File: src/rtl/axilite_cfg_pkg.sv
// rtl/axilite_cfg_pkg.sv - copy-engine register map, response codes and sequencer states
package axilite_cfg_pkg;

    localparam logic [31:0] REG_START   = 32'h0;
    localparam logic [31:0] REG_DONE    = 32'h4;
    localparam logic [31:0] REG_WR_BASE = 32'h8;
    localparam logic [31:0] REG_RD_BASE = 32'hC;

    localparam logic [1:0]  RESP_OKAY   = 2'b00;

    typedef enum logic [2:0] {
        ST_IDLE,
        ST_WR_REQ,
        ST_WR_RESP,
        ST_POLL_GAP,
        ST_RD_REQ,
        ST_RD_RESP,
        ST_FINISH
    } state_t;

    // Register targeted by each of the three configuration writes, in issue order.
    function automatic logic [31:0] cfg_reg_addr(input logic [1:0] idx);
        case (idx)
            2'd0:    return REG_RD_BASE;
            2'd1:    return REG_WR_BASE;
            default: return REG_START;
        endcase
    endfunction

endpackage

File: src/rtl/axilite_cfg_sequencer_if.sv
// rtl/axilite_cfg_sequencer_if.sv - AXI-Lite bus between the sequencer and the copy engine
interface axilite_cfg_sequencer_if;

    logic        AWVALID;
    logic [31:0] AWADDR;
    logic [2:0]  AWPROT;
    logic        AWREADY;
    logic        WVALID;
    logic [31:0] WDATA;
    logic [3:0]  WSTRB;
    logic        WREADY;
    logic        BREADY;
    logic        BVALID;
    logic [1:0]  BRESP;
    logic        ARVALID;
    logic [31:0] ARADDR;
    logic [2:0]  ARPROT;
    logic        ARREADY;
    logic        RREADY;
    logic        RVALID;
    logic [31:0] RDATA;
    logic [1:0]  RRESP;

    modport master (
        output AWVALID, AWADDR, AWPROT, input AWREADY,
        output WVALID, WDATA, WSTRB, input WREADY,
        output BREADY, input BVALID, BRESP,
        output ARVALID, ARADDR, ARPROT, input ARREADY,
        output RREADY, input RVALID, RDATA, RRESP
    );

    modport slave (
        input AWVALID, AWADDR, AWPROT, output AWREADY,
        input WVALID, WDATA, WSTRB, output WREADY,
        input BREADY, output BVALID, BRESP,
        input ARVALID, ARADDR, ARPROT, output ARREADY,
        input RREADY, output RVALID, RDATA, RRESP
    );

endinterface

File: src/rtl/axilite_wr_xact.sv
// rtl/axilite_wr_xact.sv - single-beat AXI-Lite write (AW + W, then B)
module axilite_wr_xact
    import axilite_cfg_pkg::*;
(
    input  logic        ACLK,
    input  logic        ARESET,
    input  logic        start,
    input  logic [31:0] addr,
    input  logic [31:0] data,
    output logic        awvalid,
    output logic [31:0] awaddr,
    input  logic        awready,
    output logic        wvalid,
    output logic [31:0] wdata,
    input  logic        wready,
    output logic        bready,
    input  logic        bvalid,
    input  logic [1:0]  bresp,
    output logic        accepted,
    output logic        done,
    output logic        err
);

    // Both request channels are finished once each is either already gone or handshaking now.
    assign accepted = (awvalid || wvalid) &&
                      (!awvalid || awready) &&
                      (!wvalid  || wready);
    assign done     = bready && bvalid;
    assign err      = done && (bresp != RESP_OKAY);

    // AW and W retire independently; B is only accepted once both have gone.
    always_ff @(posedge ACLK or posedge ARESET) begin
        if (ARESET) begin
            awvalid <= 1'b0;
            wvalid  <= 1'b0;
            awaddr  <= '0;
            wdata   <= '0;
            bready  <= 1'b0;
        end else begin
            if (start) begin
                awvalid <= 1'b1;
                wvalid  <= 1'b1;
                awaddr  <= addr;
                wdata   <= data;
            end else begin
                if (awvalid && awready) awvalid <= 1'b0;
                if (wvalid && wready)   wvalid  <= 1'b0;
            end
            if (accepted)
                bready <= 1'b1;
            else if (done)
                bready <= 1'b0;
        end
    end

endmodule

File: src/rtl/axilite_cfg_sequencer.sv
// rtl/axilite_cfg_sequencer.sv - programs and polls the copy engine, one job at a time
module axilite_cfg_sequencer
    import axilite_cfg_pkg::*;
#(
    parameter int POLL_GAP      = 16,
    parameter int TIMEOUT_POLLS = 1024
) (
    input  logic        ACLK,
    input  logic        ARESET,
    input  logic        job_valid,
    output logic        job_ready,
    input  logic [31:0] job_rd_base,
    input  logic [31:0] job_wr_base,
    output logic        job_done,
    output logic        job_err,
    output logic        busy,
    axilite_cfg_sequencer_if.master axilite
);

    state_t      state_q, state_d;
    logic        ready_en;
    logic [31:0] wr_base_q;
    logic [1:0]  wr_idx;
    logic [31:0] gap_cnt;
    logic [31:0] poll_cnt;
    logic [31:0] poll_next;
    logic        timeout_hit;
    logic        err_q;

    logic        wr_start;
    logic [31:0] wr_addr;
    logic [31:0] wr_data;
    logic        wr_accepted;
    logic        wr_done;
    logic        wr_err;

    axilite_wr_xact u_wr_xact (
        .ACLK     (ACLK),
        .ARESET   (ARESET),
        .start    (wr_start),
        .addr     (wr_addr),
        .data     (wr_data),
        .awvalid  (axilite.AWVALID),
        .awaddr   (axilite.AWADDR),
        .awready  (axilite.AWREADY),
        .wvalid   (axilite.WVALID),
        .wdata    (axilite.WDATA),
        .wready   (axilite.WREADY),
        .bready   (axilite.BREADY),
        .bvalid   (axilite.BVALID),
        .bresp    (axilite.BRESP),
        .accepted (wr_accepted),
        .done     (wr_done),
        .err      (wr_err)
    );

    assign axilite.AWPROT  = 3'b000;
    assign axilite.ARPROT  = 3'b000;
    assign axilite.WSTRB   = 4'hF;
    assign axilite.ARVALID = (state_q == ST_RD_REQ);
    assign axilite.ARADDR  = (state_q == ST_RD_REQ) ? REG_DONE : '0;
    assign axilite.RREADY  = (state_q == ST_RD_RESP);

    // ready_en keeps job_ready low for the first cycle after reset release
    assign job_ready = ready_en && (state_q == ST_IDLE);
    assign busy      = (state_q != ST_IDLE);
    assign job_done  = (state_q == ST_FINISH);
    assign job_err   = job_done && err_q;

    assign poll_next   = (poll_cnt == 32'hFFFF_FFFF) ? poll_cnt : poll_cnt + 32'd1;
    assign timeout_hit = (TIMEOUT_POLLS != 0) && (poll_next == 32'(TIMEOUT_POLLS));

    // State register
    always_ff @(posedge ACLK or posedge ARESET) begin
        if (ARESET) state_q <= ST_IDLE;
        else        state_q <= state_d;
    end

    // Next state, and the address/data launched into the write engine on each write start
    always_comb begin
        state_d  = state_q;
        wr_start = 1'b0;
        wr_addr  = REG_RD_BASE;
        wr_data  = job_rd_base;
        case (state_q)
            ST_IDLE: begin
                if (job_valid && job_ready) begin
                    state_d  = ST_WR_REQ;
                    wr_start = 1'b1;
                end
            end
            ST_WR_REQ: begin
                if (wr_accepted) state_d = ST_WR_RESP;
            end
            ST_WR_RESP: begin
                if (wr_done) begin
                    if (wr_err) begin
                        state_d = ST_FINISH;
                    end else if (wr_idx == 2'd2) begin
                        state_d = ST_POLL_GAP;
                    end else begin
                        state_d  = ST_WR_REQ;
                        wr_start = 1'b1;
                        wr_addr  = cfg_reg_addr(wr_idx + 2'd1);
                        wr_data  = (wr_idx == 2'd0) ? wr_base_q : 32'd1;
                    end
                end
            end
            ST_POLL_GAP: begin
                if (gap_cnt >= 32'(POLL_GAP - 1)) state_d = ST_RD_REQ;
            end
            ST_RD_REQ: begin
                if (axilite.ARREADY) state_d = ST_RD_RESP;
            end
            ST_RD_RESP: begin
                if (axilite.RVALID) begin
                    if ((axilite.RRESP != RESP_OKAY) || axilite.RDATA[0] || timeout_hit)
                        state_d = ST_FINISH;
                    else
                        state_d = ST_POLL_GAP;
                end
            end
            ST_FINISH: state_d = ST_IDLE;
            default:   state_d = ST_IDLE;
        endcase
    end

    // Job context: latched bases, write index, poll gap/count and the error cause
    always_ff @(posedge ACLK or posedge ARESET) begin
        if (ARESET) begin
            ready_en  <= 1'b0;
            wr_base_q <= '0;
            wr_idx    <= '0;
            gap_cnt   <= '0;
            poll_cnt  <= '0;
            err_q     <= 1'b0;
        end else begin
            ready_en <= 1'b1;
            case (state_q)
                ST_IDLE: begin
                    if (job_valid && job_ready) begin
                        wr_base_q <= job_wr_base;
                        wr_idx    <= '0;
                        poll_cnt  <= '0;
                        err_q     <= 1'b0;
                    end
                end
                ST_WR_RESP: begin
                    gap_cnt <= '0;
                    if (wr_done) begin
                        if (wr_err) err_q  <= 1'b1;
                        else        wr_idx <= wr_idx + 2'd1;
                    end
                end
                ST_POLL_GAP: gap_cnt <= gap_cnt + 32'd1;
                ST_RD_RESP: begin
                    gap_cnt <= '0;
                    if (axilite.RVALID) begin
                        if (axilite.RRESP != RESP_OKAY) begin
                            err_q <= 1'b1;
                        end else if (!axilite.RDATA[0]) begin
                            poll_cnt <= poll_next;
                            if (timeout_hit) err_q <= 1'b1;
                        end
                    end
                end
                default: ;
            endcase
        end
    end

endmodule
File: src/flat_wrapper.sv
// flat-port wrapper written by rule: the top's interface ports become plain ports
module axilite_cfg_sequencer_flat import axilite_cfg_pkg::*;
#(
    parameter int POLL_GAP      = 16,
    parameter int TIMEOUT_POLLS = 1024
)
  (ACLK, ARESET, job_valid, job_ready, job_rd_base, job_wr_base, job_done, job_err, busy, axilite_AWVALID, axilite_AWADDR, axilite_AWPROT, axilite_AWREADY, axilite_WVALID, axilite_WDATA, axilite_WSTRB, axilite_WREADY, axilite_BREADY, axilite_BVALID, axilite_BRESP, axilite_ARVALID, axilite_ARADDR, axilite_ARPROT, axilite_ARREADY, axilite_RREADY, axilite_RVALID, axilite_RDATA, axilite_RRESP);
  axilite_cfg_sequencer_if axilite_i ();
  input  logic ACLK;
  input  logic ARESET;
  input  logic job_valid;
  output logic job_ready;
  input  logic [31:0] job_rd_base;
  input  logic [31:0] job_wr_base;
  output logic job_done;
  output logic job_err;
  output logic busy;
  output wire logic [$bits(axilite_i.AWVALID)-1:0] axilite_AWVALID;
  output wire logic [$bits(axilite_i.AWADDR)-1:0] axilite_AWADDR;
  output wire logic [$bits(axilite_i.AWPROT)-1:0] axilite_AWPROT;
  input wire logic [$bits(axilite_i.AWREADY)-1:0] axilite_AWREADY;
  output wire logic [$bits(axilite_i.WVALID)-1:0] axilite_WVALID;
  output wire logic [$bits(axilite_i.WDATA)-1:0] axilite_WDATA;
  output wire logic [$bits(axilite_i.WSTRB)-1:0] axilite_WSTRB;
  input wire logic [$bits(axilite_i.WREADY)-1:0] axilite_WREADY;
  output wire logic [$bits(axilite_i.BREADY)-1:0] axilite_BREADY;
  input wire logic [$bits(axilite_i.BVALID)-1:0] axilite_BVALID;
  input wire logic [$bits(axilite_i.BRESP)-1:0] axilite_BRESP;
  output wire logic [$bits(axilite_i.ARVALID)-1:0] axilite_ARVALID;
  output wire logic [$bits(axilite_i.ARADDR)-1:0] axilite_ARADDR;
  output wire logic [$bits(axilite_i.ARPROT)-1:0] axilite_ARPROT;
  input wire logic [$bits(axilite_i.ARREADY)-1:0] axilite_ARREADY;
  output wire logic [$bits(axilite_i.RREADY)-1:0] axilite_RREADY;
  input wire logic [$bits(axilite_i.RVALID)-1:0] axilite_RVALID;
  input wire logic [$bits(axilite_i.RDATA)-1:0] axilite_RDATA;
  input wire logic [$bits(axilite_i.RRESP)-1:0] axilite_RRESP;
  assign axilite_AWVALID = axilite_i.AWVALID;
  assign axilite_AWADDR = axilite_i.AWADDR;
  assign axilite_AWPROT = axilite_i.AWPROT;
  assign axilite_i.AWREADY = axilite_AWREADY;
  assign axilite_WVALID = axilite_i.WVALID;
  assign axilite_WDATA = axilite_i.WDATA;
  assign axilite_WSTRB = axilite_i.WSTRB;
  assign axilite_i.WREADY = axilite_WREADY;
  assign axilite_BREADY = axilite_i.BREADY;
  assign axilite_i.BVALID = axilite_BVALID;
  assign axilite_i.BRESP = axilite_BRESP;
  assign axilite_ARVALID = axilite_i.ARVALID;
  assign axilite_ARADDR = axilite_i.ARADDR;
  assign axilite_ARPROT = axilite_i.ARPROT;
  assign axilite_i.ARREADY = axilite_ARREADY;
  assign axilite_RREADY = axilite_i.RREADY;
  assign axilite_i.RVALID = axilite_RVALID;
  assign axilite_i.RDATA = axilite_RDATA;
  assign axilite_i.RRESP = axilite_RRESP;
  axilite_cfg_sequencer #(.POLL_GAP(POLL_GAP), .TIMEOUT_POLLS(TIMEOUT_POLLS)) u_core (.ACLK(ACLK), .ARESET(ARESET), .job_valid(job_valid), .job_ready(job_ready), .job_rd_base(job_rd_base), .job_wr_base(job_wr_base), .job_done(job_done), .job_err(job_err), .busy(busy), .axilite(axilite_i));
endmodule
File: config.mk
export PLATFORM = ihp-sg13g2
export DESIGN_NAME = axilite_cfg_sequencer_flat
export DESIGN_NICKNAME = d
export VERILOG_FILES = /design/src/rtl/axilite_cfg_pkg.sv /design/src/rtl/axilite_cfg_sequencer_if.sv /design/src/rtl/axilite_wr_xact.sv /design/src/rtl/axilite_cfg_sequencer.sv /design/src/flat_wrapper.sv
export SDC_FILE = /design/constraint.sdc
export NUM_CORES = 1
export LEC_CHECK = 0
export BUFFER_PORTS_ARGS = -buffer_cell sg13g2_buf_2
export CORE_MARGIN = 22
export CORE_UTILIZATION = 58
export CTS_BUF_LIST = sg13g2_buf_8 sg13g2_buf_16
export DETAILED_ROUTE_END_ITERATION = 8
export GPL_TIMING_DRIVEN = 0
export PLACE_DENSITY = 0.88
export SLEW_MARGIN = 20
export SYNTH_ARGS = -nofsm -noshare
export SYNTH_HDL_FRONTEND = slang
export SYNTH_SLANG_ARGS = --single-unit
File: constraint.sdc
create_clock -name ACLK -period 4.6 [get_ports ACLK]
set_input_delay 0.69 -clock ACLK [delete_from_list [all_inputs] [get_ports ACLK]]
set_output_delay 0.69 -clock ACLK [all_outputs]
set_load 0.01 [all_outputs]
File: ihp-sg13g2_excerpts/config.mk
# Some lines of ihp-sg13g2/config.mk
# The design's config.mk overrides what is set with ?=.
export DONT_USE_CELLS += \
sg13g2_lgcp_1 \
sg13g2_sighold \
sg13g2_slgcp_1 \
sg13g2_dfrbp_2
export IO_PLACER_V ?= Metal2
export IO_PLACER_H ?= Metal3
export MIN_ROUTING_LAYER    ?= Metal2
export MAX_ROUTING_LAYER    ?= Metal5
File: ihp-sg13g2_excerpts/tech.lef
# Some lines of ihp-sg13g2/lef/sg13g2_tech.lef
LAYER Metal2
  TYPE ROUTING ;
  DIRECTION VERTICAL ;
  PITCH 0.48 ;
  WIDTH 0.20 ;
END Metal2
LAYER Metal3
  TYPE ROUTING ;
  DIRECTION HORIZONTAL ;
  PITCH 0.42 ;
  WIDTH 0.20 ;
END Metal3
LAYER Metal4
  TYPE ROUTING ;
  DIRECTION VERTICAL ;
  PITCH 0.48 ;
  WIDTH 0.20 ;
END Metal4
LAYER Metal5
  TYPE ROUTING ;
  DIRECTION HORIZONTAL ;
  PITCH 0.42 ;
  WIDTH 0.20 ;
END Metal5
# Some lines of ihp-sg13g2/lef/sg13g2_stdcell.lef
SITE CoreSite
  CLASS CORE ;
  SIZE 0.48 BY 3.78 ;
END CoreSite
File: ihp-sg13g2_excerpts/setRC.tcl
# Some lines of ihp-sg13g2/setRC.tcl
# Resistance in kohm and capacitance in pF, per um of wire. Final timing uses extracted values instead.
set_layer_rc -layer Metal2 -resistance 2.53519E-03 -capacitance 1.69121E-04
set_layer_rc -layer Metal3 -resistance 1.54329E-03 -capacitance 1.82832E-04
set_layer_rc -layer Metal4 -resistance 6.31424E-04 -capacitance 1.66454E-04
set_layer_rc -layer Metal5 -resistance 6.84051E-04 -capacitance 8.57431E-05
set_wire_rc -signal -resistance 2.07259E-03 -capacitance 1.73072E-04
set_wire_rc -clock -resistance 2.48603E-03 -capacitance 1.44812E-04
File: ihp-sg13g2_excerpts/cells.lib
/* Excerpt of the cell library that the flow read, with its values unchanged. It holds, for a
   selection of cell families, the type with the most instances after synthesis (run 1). It also
   covers part of the worst setup path after layout (run 1). Delay tables are given for some arcs of
   that path, cut to the rows and columns near its slews and loads. Further tables are examples,
   with their first few index points only. Everything else is left out. */
/* ihp-sg13g2/lib/sg13g2_stdcell_typ_1p20V_25C.lib */
library (sg13g2_stdcell_typ_1p20V_25C) {
  delay_model : table_lookup;
  capacitive_load_unit (1,pf);
  leakage_power_unit : "1pW";
  time_unit : "1ns";
  voltage_unit : "1V";
  nom_temperature : 25;
  nom_voltage : 1.2;
  operating_conditions (sg13g2_stdcell_typ_1p20V_25C) {
    process : 1;
    temperature : 25;
    voltage : 1.2;
  }
  power_lut_template (POWER_7x7ds1) {
    variable_1 : input_transition_time;
    variable_2 : total_output_net_capacitance;
  }
  lu_table_template (TIMING_DELAY_7x7ds1) {
    variable_1 : input_net_transition;
    variable_2 : total_output_net_capacitance;
  }
  power_lut_template (passive_POWER_7x1ds1) {
    variable_1 : input_transition_time;
  }
  cell (sg13g2_buf_1) {
    area : 7.2576;
    cell_leakage_power : 110.317;
    pin (X) {
      direction : "output";
      function : "A";
      timing () {
        related_pin : "A";
        timing_sense : positive_unate;
        timing_type : combinational;
        cell_rise (TIMING_DELAY_7x7ds1) {
          index_1 ("0.0186, 0.0966, 0.174");
          index_2 ("0.001, 0.0234, 0.039, 0.0648");
          values ( \
            "0.0497009, 0.115315, 0.158891, 0.230819", \
            "0.0829743, 0.149228, 0.192875, 0.26469", \
            "0.103788, 0.170779, 0.214343, 0.286279" \
          );
        }
        cell_fall (TIMING_DELAY_7x7ds1) {
          index_1 ("0.0186, 0.0966");
          index_2 ("0.001, 0.0234, 0.039, 0.0648");
          values ( \
            "0.0526983, 0.107891, 0.142774, 0.200168", \
            "0.0854813, 0.142136, 0.177085, 0.234525" \
          );
        }
      }
    }
    pin (A) {
      direction : "input";
      capacitance : 0.00226339;
    }
  }
  cell (sg13g2_buf_2) {
    area : 9.072;
    pin (X) {
      direction : "output";
      function : "A";
      timing () {
        related_pin : "A";
        timing_sense : positive_unate;
        timing_type : combinational;
        cell_rise (TIMING_DELAY_7x7ds1) {
          index_1 ("0.0186, 0.0966, 0.174, 0.3294, 0.6408");
          index_2 ("0.001, 0.0468, 0.078");
          values ( \
            "0.0560683, 0.126202, 0.169967", \
            "0.0935084, 0.164723, 0.20844", \
            "0.117733, 0.190429, 0.234213", \
            "0.152792, 0.229717, 0.272788", \
            "0.200937, 0.287749, 0.330368" \
          );
        }
      }
    }
    pin (A) {
      direction : "input";
      capacitance : 0.00261926;
    }
  }
  cell (sg13g2_dfrbpq_1) {
    area : 48.9888;
    cell_leakage_power : 510.516;
    pin (Q) {
      direction : "output";
      function : "IQ";
      timing () {
        related_pin : "CLK";
        timing_sense : non_unate;
        timing_type : rising_edge;
        cell_rise (TIMING_DELAY_7x7ds1) {
          index_1 ("0.0186, 0.0966, 0.174");
          index_2 ("0.001, 0.0234, 0.039");
          values ( \
            "0.156312, 0.221556, 0.264872", \
            "0.193883, 0.259702, 0.303134", \
            "0.219552, 0.28525, 0.328671" \
          );
        }
      }
    }
    pin (CLK) {
      direction : "input";
      capacitance : 0.00276968;
      internal_power () {
        rise_power (passive_POWER_7x1ds1) {
          index_1 ("0.0186, 0.0966, 0.174");
          values ( \
            "0.0110468, 0.0106605, 0.0106869" \
          );
        }
      }
    }
    pin (D) {
      direction : "input";
      capacitance : 0.00141962;
    }
    pin (RESET_B) {
      direction : "input";
      capacitance : 0.00508666;
    }
    ff (IQ,IQN) {
      clear : "RESET_B'";
      clocked_on : "CLK";
      next_state : "D";
    }
  }
  cell (sg13g2_inv_1) {
    area : 5.4432;
    pin (Y) {
      direction : "output";
      function : "!(A)";
      timing () {
        related_pin : "A";
        timing_sense : negative_unate;
        timing_type : combinational;
        cell_rise (TIMING_DELAY_7x7ds1) {
          index_1 ("0.0966, 0.174");
          index_2 ("0.039, 0.0648");
          values ( \
            "0.172342, 0.243951", \
            "0.211237, 0.285953" \
          );
        }
      }
    }
    pin (A) {
      direction : "input";
      capacitance : 0.00286745;
    }
  }
  cell (sg13g2_nand2_1) {
    area : 7.2576;
    cell_leakage_power : 81.2456;
    pin (Y) {
      direction : "output";
      function : "!(A*B)";
    }
    pin (A) {
      direction : "input";
      capacitance : 0.00288593;
    }
    pin (B) {
      direction : "input";
      capacitance : 0.00297812;
    }
  }
  cell (sg13g2_nand3b_1) {
    area : 12.7008;
    pin (Y) {
      direction : "output";
      function : "!(!A_N*B*C)";
      timing () {
        related_pin : "B";
        timing_sense : negative_unate;
        timing_type : combinational;
        cell_fall (TIMING_DELAY_7x7ds1) {
          index_1 ("0.0966, 0.174");
          index_2 ("0.001, 0.0234");
          values ( \
            "0.0810279, 0.225939", \
            "0.0980159, 0.25704" \
          );
        }
      }
    }
    pin (A_N) {
      direction : "input";
      capacitance : 0.00222256;
    }
    pin (B) {
      direction : "input";
      capacitance : 0.00297309;
    }
    pin (C) {
      direction : "input";
      capacitance : 0.00298984;
    }
  }
  cell (sg13g2_o21ai_1) {
    area : 9.072;
    cell_leakage_power : 126.64;
    pin (Y) {
      direction : "output";
      function : "!((A1+A2)*B1)";
      internal_power () {
        related_pin : "B1";
        rise_power (POWER_7x7ds1) {
          index_1 ("0.0186, 0.0966");
          index_2 ("0.001, 0.0234");
          values ( \
            "0.00172614, 0.00224959", \
            "0.00156982, 0.00200902" \
          );
        }
      }
    }
    pin (A1) {
      direction : "input";
      capacitance : 0.00337155;
    }
    pin (A2) {
      direction : "input";
      capacitance : 0.0033406;
    }
    pin (B1) {
      direction : "input";
      capacitance : 0.00320963;
    }
  }
}
; Word-level counts from Yosys, hierarchy flattened
; Cells that the tools add are included.
[word_totals]
ff_bits = 170
input_bits = 108
output_inout_bits = 115
elab_cells = 124
[op_classes]
addsub = 3
n_lt_le_gt_ge = 1
eq_ne = 22
mux = 51
reduce_logical = 35
[ops]
columns = op, n
row1 = 32-bit two-way mux, 14
row2 = 32-bit case mux with 2 select lines, 2
row3 = "32-bit by 1-bit adder with 32-bit output, second input constant", 2
row4 = "32-bit by 11-bit equality test with 1-bit output, second input constant", 1
row5 = "32-bit equality test, second input constant", 1
row6 = "32-bit by 4-bit >= comparator with 1-bit output, second input constant", 1
row7 = 3-bit two-way mux, 9
row8 = 3-bit case mux with 6 select lines, 1
row9 = 1-bit two-way mux, 17
row10 = 2-bit nonzero test, 8
row11 = "2-bit != test, second input constant", 7
row12 = "3-bit equality test, second input constant", 3
row13 = 1-bit logical AND, 9
row14 = 2-bit two-way mux, 4
row15 = 4-bit case mux with 2 select lines, 1
row16 = 7-bit AND reduction, 1
row17 = "3-bit by 2-bit equality test with 1-bit output, second input constant", 2
row18 = "2-bit by 1-bit != test with 1-bit output, second input constant", 3
row19 = 6-bit AND reduction, 1
row20 = 3-bit nonzero test, 2
row21 = 1-bit logical OR, 5
row22 = 5-bit AND reduction, 1
row23 = 2-bit zero test, 2
row24 = 2-bit case mux with 2 select lines, 1
row25 = other kinds (13), 14

; Longest topological paths before layout
; Gate-level depths: netlist (run 1).
[logic_depth]
depth_word = 8
depth_mapped = 12
depth_no_buf = 6

; Hierarchy
; From an unflattened synthesis (run 1), not the netlist that was laid out.
[hier_totals]
cells_unflattened = 890
hier_area_um2 = 15880.0
[modules_own_cells]
columns = module, n_inst, cells_each, area_per_inst_um2
row1 = axilite_cfg_sequencer, 1, 740, 11044.6
row2 = axilite_wr_xact, 1, 150, 4835.4

; Worst setup path before layout (run 1)
; Ideal clock, no wire load.
[synth_path]
kind = input -> register
startpoint = input axilite_BVALID
endpoint = register u_core.u_wr_xact.wdata[10]
setup_ns = 0.127
arrival_time_ns = 1.649
required_time_ns = 4.473
path_slack_ns = 2.824
cell_stages = 8
path_cell_list = nand2_2 nand2b_1 nor4_1 nor2b_1 buf_1 buf_2 nand2_1 a22oi_1
[synth_between]
elab_chain_cells = 5
[synth_rtl]
columns = item, line_no
row1 = "start, declared", flat_wrapper.sv:27  ; input wire logic [$bits(axilite_i.BVALID)-1:0] axilite_BVALID;
row2 = 1-bit logical AND (*), axilite_wr_xact.sv:28  ; assign done = bready && bvalid;
row3 = 1-bit logical AND, axilite_wr_xact.sv:29  ; assign err = done && (bresp != RESP_OKAY);
row4 = 1-bit two-way mux or 32-bit two-way mux (tied branches), axilite_cfg_sequencer.sv:97  ; if (wr_err) begin
row5 = 1-bit two-way mux or 32-bit two-way mux (tied branches), axilite_cfg_sequencer.sv:96  ; if (wr_done) begin
row6 = 1-bit case mux with 2 select lines or 32-bit two-way mux (tied branches), axilite_cfg_sequencer.sv:85  ; case (state_q)
row7 = "end signal, assigned", axilite_wr_xact.sv:44  ; wdata <= data;
row8 = "end, declared", axilite_wr_xact.sv:14  ; output logic [31:0] wdata,
; Every way passes the cells marked *; elsewhere a longest branch is shown, timed or not.
; A chain may end at the register's enable or synchronous reset.

; Final worst setup path (run 1)
[layout_path]
startpoint = register u_core.state_q[2]
endpoint = output axilite_RREADY
[layout_between]
elab_chain_cells = 1
[layout_rtl]
columns = item, line_no
row1 = "start, declared", axilite_cfg_sequencer.sv:20  ; state_t state_q, state_d;
row2 = "start signal, assigned", axilite_cfg_sequencer.sv:76  ; else state_q <= state_d;
row3 = 3-bit equality test, axilite_cfg_sequencer.sv:62  ; assign axilite.RREADY = (state_q == ST_RD_RESP);
row4 = "end, declared", flat_wrapper.sv:33  ; output wire logic [$bits(axilite_i.RREADY)-1:0] axilite_RREADY;
; No other way between the ends.

; The excerpt's cells in the synthesized netlist (run 1)
[synth_cells_by_type]
columns = cell, n, total_area_um2
row1 = dfrbpq_1, 140, 6858.4
row2 = o21ai_1, 123, 1115.9
row3 = buf_1, 121, 878.2
row4 = nand2_1, 81, 587.9
row5 = inv_1, 69, 375.6
row6 = buf_2, 18, 163.3
row7 = nand3b_1, 5, 63.5
row8 = other types (28), 329, 3708.6
row9 = total, 886, 13751.3

; Slew, load and delay along the final worst setup path (run 1)
; Loads are pin plus wire capacitance. Wire resistance can move a delay away from a plain table lookup.
[layout_launch]
kind = register -> output
launch_clock_arrival_ns = 0.3704
[layout_arcs]
columns = cell, pins, edge_in_out, input_wire_delay_ns, input_slew_ns, output_load_pF, arc_delay_ns
row1 = dfrbpq_1, CLK to Q, rise to rise, 0.0000, 0.0245, 0.0130, 0.1941
row2 = buf_2, A to X, rise to rise, 0.0002, 0.0616, 0.0171, 0.1015
row3 = buf_1, A to X, rise to rise, 0.0001, 0.0461, 0.0367, 0.1639
row4 = nand3b_1, B to Y, rise to fall, 0.0005, 0.1549, 0.0065, 0.1323
row5 = buf_1, A to X, fall to fall, 0.0001, 0.0914, 0.0186, 0.1276
row6 = buf_1, A to X, fall to fall, 0.0002, 0.0668, 0.0394, 0.1644
row7 = inv_1, A to Y, fall to rise, 0.0002, 0.1271, 0.0398, 0.1895
row8 = buf_1, A to X, rise to rise, 0.0007, 0.1734, 0.0223, 0.1671
row9 = buf_1, A to X, rise to rise, 0.0002, 0.0992, 0.0424, 0.2023
row10 = buf_2, A to X, rise to rise, 0.0012, 0.1777, 0.0159, 0.1421
[layout_capture]
arrival_time_ns = 1.9588
required_time_ns = 3.9100
path_slack_ns = 1.9512

==> flow_summary.toml, run 1 <==
[status]
outcome = "finished with violations"
violations = "max-fanout violations"

[clocking]
cts.repair.resized = 0
ctsHoldBuffers = 0
cts_max_path_buffers = 3
cts_made_buffers = 49
root_buffer = "buf_8"
clkTransAtPathRegs_ns = 0.02
cts_tree = "done"
clock_latency_ns = 0.37
cts_setup_buffers = 0
clock_sinks = 140
htreeDepth = 5

[pwr]
power_report.internal_total_w = 0.00362
p_clk_share_pct = 31.1
p_per_area_mw_per_mm2 = 280
p_switching_w = 0.00123
power_frac_seq_pct = 47.9
p_leak_nw = 528
switching_share_pct = 25.4
peakVddDrop_mv = 4.92
comb_power_share_pct = 21.0

[sta]
period_share_pct = 57.6
rsz0062_at_grt = "false"
max_freq_ghz = 0.378
period_needed_ns = 2.65
slew_viol_final = 0
hold_viol = 0
clock_skew_ns = 0.0161
hold_slack_ns = 0.290
slew_headroom_pct = 80.6
tightest_slew_ns = 0.487
tns_ns = 0
setup_viol = 0
drv_fanout = 1

[drt]
avgRoutedWirePerCell_um = 31.0
vias = 7941
firstDrtPassIters = 4
wl_metal2_mm = 17.7
antenna_left = 0
routed_wl_mm = 37.2
wl_metal3_mm = 16.0
routed_via_density = 6.62
route.metal4.wl_mm = 3.37
drcViolationCount = 0
drt_iter0_markers = 815

[cells_and_area]
mostFrequentLayoutCells = "184 x buf_1, 140 x dfrbpq_1, 138 x buf_2, 123 x o21ai_1"
nNetsFinal = 1298
mostFrequentLayoutCell = "buf_1"
drive_gt1_share_pct = 16.6
syn_to_final_growth_pct = 26.3
fillers = 853
diodes = 0

[critical_path]
worst-path-buf-inv = 8
setup.worst_path.start = "u_core.state_q[2]$_DFFE_PP0P_"
crit_chain = "buf_2 > buf_1 > nand3b_1 > buf_1 > buf_1 > inv_1 > buf_1 > buf_1 > buf_2"
cpLargestDelayFamily = "buffers and inverters"
endpoint_kind = "output port"
reg2reg_slack_ns = 2.17
worstPathArrival_ns = 1.96
path_class = "flop to output port"
rr_endpoint = "u_core.poll_cnt[6]$_DFFE_PP0P_"
crit_path_frequent_cell = "buf_1"
required_ns = 3.91
r2r_cells = 16
critPathMaxStageDelay_ns = 0.20
setup.worst_path.start_class = "flop"
r2r-start = "u_core.state_q[2]$_DFFE_PP0P_"
crit_slowest_cell = "buf_1"
crit_path_max_fanout = 8

[yosys]
muxShareOfSynthArea_pct = 4.75
synth_ff_type = "dfrbpq_1"
ys_types = 35
syn_area_per_cell_um2 = 15.5
yosys_warnings = 1
synth-seq-cells = 140
synth-compound-area-share_pct = 16.5
synth_comb_area_leader = "simple AND/OR/NAND/NOR gates"
synthXorXnorAreaFrac_pct = 0.528
seq_area_frac_synth_pct = 49.9
synth_area_mm2 = 0.0138
synth-simple-area-share_pct = 17.2
syn_inst = 886

[global_routing]
grt_pass1_vias = 7382
grt_remaining_overflow = 0
grt_use_total_pct = 12.3
antenna_found_initial = 0
grt_max_degree = 17
grt_pass1_wl_mm = 55.2

[placed_design]
io_buffers = 120
place.gp.congestion = 0.577
dp.final_hpwl_mm = 24.5

[floorplan]
fp.dieW_um = 198
io_pins = 223
start_util_pct = 59.2
core_mm2 = 0.0232
fp-row-count = 40
taps = 0
die-area_mm2 = 0.0392
die_h_um = 198

[worst_hold_path]
min_delay_path_depth = 2
min_from = "u_core.poll_cnt[6]$_DFFE_PP0P_"
hold_end = "u_core.poll_cnt[6]$_DFFE_PP0P_"
hold_path.class = "flop to flop"

[run]
max-cap-violations = 0
[power by group through the flow]
stage | Clock (W) | Combinational [W] | Sequential, W
after global routing | 0.00157 | 0.00110 | 0.00235
after floorplan | 0 | 0.000571 | 0.00231
final | 0.00151 | 0.00102 | 0.00233
after detailed placement | 0 | 0.000938 | 0.00231
after global placement | 0 | 0.000875 | 0.00231
after CTS | 0.00150 | 0.00100 | 0.00232
[cells by family (layout without fill, tap and decap cells)]
kind of cell | Yosys count | count (layout)
AO/OA/AOI/OAI | 234 | 234
XOR/XNOR | 5 | 5
buffers and inverters | 213 | 457
flip-flops | 140 | 140
multiplexers | 36 | 36
other | 2 | 72
AND/OR/NAND/NOR | 256 | 256
[registers in the layout (all words and copies together), names as in the netlist]
name,flops
u_core.err_q,1
u_core.u_wr_xact.awaddr,2
u_core.u_wr_xact.bready,1
u_core.gap_cnt,32
u_core.wr_base_q,32
u_core.state_q,3
u_core.wr_idx,2
u_core.u_wr_xact.wvalid,1
u_core.u_wr_xact.awvalid,1
u_core.poll_cnt,32
u_core.ready_en,1
u_core.u_wr_xact.wdata,32
[worst min-delay path: stages (launching register included)]
cell and delay (ns):
dfrbpq_1 0.17, inv_1 0.03, a22oi_1 0.05
[metrics by stage]
step                worst slack, ns  area [um2]  cells  total power, W  utilization (%)
floorplan                      1.31       14300    956         0.00288                -
global placement              0.462       15300   1076         0.00318             66.1
detailed placement             2.22       15800   1139         0.00325             68.1
CTS                            1.95       17400   1200         0.00482             74.8
global route                   1.77       17400   1200         0.00502             74.8
finish                         1.95       17400   1200         0.00486             74.8
[layer usage]
| layer | vias to the layer above | track usage [%] | part of all wire, % |
|---|---|---|---|
| Metal1 | 3639 | - | - |
| Metal3 | 580 | 18.2 | 43 |
| Metal4 | 4 | 1.00 | 9.1 |
| Metal5 | - | 0 | 0.043 |
| Metal2 | 3718 | 31.7 | 48 |
[cell type report]
cell class                      instances  area [um2]  share of cell area (%)
Tie cell                               72         523                    3.01
Sequential cell                       140        6860                    39.5
Inverter                               69         376                    2.16
Timing Repair Buffer                  183        1550                    8.90
Clock inverter                         12        65.3                   0.376
Buffer                                144        1150                    6.62
Multi-Input combinational cell        531        5350                    30.8
Clock buffer                           49        1500                    8.66
[worst max path at each step]
| stage | endpoint | slack [ns] | cells past startpoint |
|---|---|---|---|
| 2_1_floorplan | u_core.err_q$_DFFE_PP0P_ | 1.31 | 1 |
| 3_3_place_gp | u_core.poll_cnt[3]$_DFFE_PP0P_ | 0.46 | 2 |
| 3_5_place_dp | u_core.poll_cnt[13]$_DFFE_PP0P_ | 2.22 | 13 |
| 4_1_cts | axilite_RREADY | 1.95 | 9 |
| 5_1_grt | axilite_RREADY | 1.77 | 9 |
| 6_report | axilite_RREADY | 1.95 | 9 |
[cells in the mapped netlist (15+ instances only)]
library cell  number  area share (%)
a21oi_1           47             3.1
nor2_1            27             1.4
and2_1            19             1.3
buf_1            121             6.4
inv_1             69             2.7
nor4_1            15             1.2
a22oi_1           50             3.9
mux2_1            36             4.7
buf_2             18             1.2
nand3_1           24             1.6
nand4_1           20             1.6
o21ai_1          123             8.1
nand2_1           81             4.3
nand2b_1          19             1.3
dfrbpq_1         140              50
Note: power is estimated with default switching activity, not from simulation.
==> inputs of run 2 (changes only) <==
Settings changed: ABC_AREA from default to 1, CORE_UTILIZATION 58 to 48, PLACE_DENSITY 0.88 to 0.78.
Clock period 4.6 ns to 2.2 ns, I/O delays scaled along.
==> flow_summary.toml, run 2 <==
[status]
outcome = "finished with violations"
violations = "max-fanout violations, negative setup slack"

[critical_path]
crit_path_frequent_cell = "buf_1"
crit_path_max_fanout = 2
crit_slowest_cell = "dfrbpq_2"
endpoint_kind = "flop"
critPathMaxStageDelay_ns = 0.18
path_class = "flop to flop"
r2r_cells = 36
required_ns = 2.44
worstPathArrival_ns = 3.15
setup.worst_path.start_class = "flop"

[sta]
max_freq_ghz = 0.343
slew_viol_final = 0
setup_viol = 48
tightest_slew_ns = 0.299
clock_skew_ns = 0.0115
hold_slack_ns = 0.151
period_needed_ns = 2.91
period_share_pct = 132
slew_headroom_pct = 88.1
post-route-worst-setup-slack_ns = -0.714
rsz0062_at_grt = "true"
drv_fanout = 1
tns_ns = -22.70
hold_viol = 0

[pwr]
comb_power_share_pct = 20.3
peakVddDrop_mv = 7.53
p_total_w = 0.0100
power_report.internal_total_w = 0.00756
power_frac_seq_pct = 48.5
p_leak_nw = 671
switching_share_pct = 24.7
p_per_area_mw_per_mm2 = 545
p_switching_w = 0.00248
p_clk_share_pct = 31.2

[yosys]
synth_common_cells = "140 x dfrbpq_1, 105 x inv_1, 103 x buf_1"
synth_top_area_share_pct = 52.6
synth_area_leaders = "dfrbpq_1 53%, o21ai_1 5.8%, buf_1 5.7%, nand2_1 5.0%, mux2_1 4.5%"
synth_top_area_cell = "dfrbpq_1"
synth_ff_type = "dfrbpq_1"
syn_area_per_cell_um2 = 15.2
syn_inst = 856
ys_types = 26
seq_area_frac_synth_pct = 52.6
synth.most_common_cell = "dfrbpq_1"
yosys_warnings = 1
synth-seq-cells = 140
synth_area_mm2 = 0.0130

[cells_and_area]
diodes = 0
syn_to_final_growth_pct = 41.4
mostFrequentLayoutCells = "301 x buf_1, 140 x buf_2, 135 x dfrbpq_1, 107 x inv_1, 83 x o21ai_1"
fillers = 1201
mostFrequentLayoutCell = "buf_1"
nNetsFinal = 1433
drive_gt1_share_pct = 23.4
layout.cells.non_filler = 1335

[global_routing]
grt_remaining_overflow = 0
grt_pass1_wl_mm = 53.2
grt_pass1_vias = 7374
grt_use_total_pct = 10.6
antenna_found_initial = 0
grt_max_degree = 17

[floorplan]
core_mm2 = 0.0268
fp-row-count = 43
fp.dieW_um = 209
taps = 0
start_util_pct = 48.7
die-area_mm2 = 0.0436
io_pins = 223
die_h_um = 209

[drt]
firstDrtPassIters = 4
routed_wl_mm = 37.6
drt_iter0_markers = 634
wl_metal2_mm = 20.6
routed_via_density = 5.93
antenna_left = 0
route.metal4.wl_mm = 3.33
wl_metal3_mm = 13.7
drcViolationCount = 0
vias = 7918
avgRoutedWirePerCell_um = 28.2

[clocking]
cts_made_buffers = 49
cts_max_path_buffers = 3
clock_sinks = 140
clkTransAtPathRegs_ns = 0.02
root_buffer = "buf_8"
htreeDepth = 5
cts_tree = "done"
clock_latency_ns = 0.37

[placed_design]
place.gp.congestion = 0.569
dp_cells = 1099
io_buffers = 120
dp.final_hpwl_mm = 23.6
place_ws_ns = -1.13

[run]
max-cap-violations = 0

[worst_hold_path]
min_delay_path_depth = 2
hold_path.class = "input pin to flop"
[run 2: changes by cell type in the layout (fill, tap and decap cells not counted), moves of 13 or more]
cell,previous run,this run
a21oi_2,0,13
o21ai_1,123,83
nor2_2,2,23
nor2_1,27,63
nand2_2,1,46
nand2_1,81,53
inv_1,81,107
buf_1,184,301
nand4_1,20,6
and2_1,19,3
a22oi_1,50,33
[run 2: timing repair]
item	CTS	global route
pin swaps	37	45
hold endpoints to repair	0	0
setup buffers	152	85
gates resized for setup	52	65
endpoints found under the setup margin	45	74
hold buffers	0	0
[run 2: metrics by stage]
step,instance area (um2),utilization [%]
finish,18400,68.9
global route,18400,68.9
CTS,17900,67.0
detailed placement,15100,56.4
global placement,14700,54.9
floorplan,13600,-
[run 2: layout make-up]
| type | instances | area (um2) | share of cell area (%) |
|---|---|---|---|
| sequential | 140 | 6870 | 37.2 |
| timing repair buffer | 350 | 2990 | 16.2 |
| inverter | 107 | 626 | 3.40 |
| multi-input combinational | 503 | 5110 | 27.7 |
| tie | 72 | 523 | 2.83 |
| buffer | 102 | 748 | 4.05 |
| clock buffer | 49 | 1500 | 8.16 |
| clock inverter | 12 | 65.3 | 0.354 |
[run 2: logic make-up after synthesis]
logic type / count (synthesis) / synth area share [%]
other: 2 / 0.111
AO/OA/AOI/OAI: 187 / 13.7
flip-flops: 140 / 52.6
buffers and inverters: 211 / 10.3
multiplexers: 32 / 4.45
AND/OR/NAND/NOR: 271 / 17.4
XOR/XNOR: 13 / 1.45
[run 2: power groups by stage]
| stage | Sequential, W | Clock [W] | Combinational [W] |
|---|---|---|---|
| 4_1_cts | 0.00485 | 0.00310 | 0.00193 |
| 6_report | 0.00487 | 0.00313 | 0.00204 |
| 2_1_floorplan | 0.00487 | 0 | 0.00108 |
| 3_5_place_dp | 0.00487 | 0 | 0.00186 |
| 5_1_grt | 0.00492 | 0.00325 | 0.00223 |
| 3_3_place_gp | 0.00485 | 0 | 0.00175 |
[run 2: path summary, 6_finish.rpt]
kind	slack, ns	end	start
worst max-delay path	-0.71	u_core.gap_cnt[9]$_DFFE_PP0P_	u_core.gap_cnt[0]$_DFFE_PP0P_
worst min-delay path	0.15	u_core.wr_base_q[28]$_DFFE_PP0P_	job_wr_base[28]
worst max register to register	-0.71	u_core.gap_cnt[9]$_DFFE_PP0P_	u_core.gap_cnt[0]$_DFFE_PP0P_
worst min register to register	0.29	u_core.u_wr_xact.awaddr[2]$_DFFE_PP0P_	u_core.u_wr_xact.awaddr[2]$_DFFE_PP0P_
max in group asynchronous	1.07	u_core.u_wr_xact.wdata[14]$_DFFE_PP0P_	ARESET
min in group asynchronous	0.35	u_core.wr_base_q[17]$_DFFE_PP0P_	ARESET
[run 2: routing by layer]
metal	share of wire [%]	global-route usage (%)	vias to the layer above
Metal2	55	29.2	3684
Metal4	8.9	1.00	10
Metal1	-	-	3742
Metal3	36	14.2	482
Metal5	0.090	0	-
[run 2: worst max-delay path: cells and delay by family, from the launching register on]
| kind | cells | cell delay, ns |
|---|---|---|
| flip-flops | 1 | 0.18 |
| AND/OR/NAND/NOR | 8 | 0.67 |
| buffers and inverters | 26 | 1.75 |
| AO/OA/AOI/OAI | 2 | 0.17 |
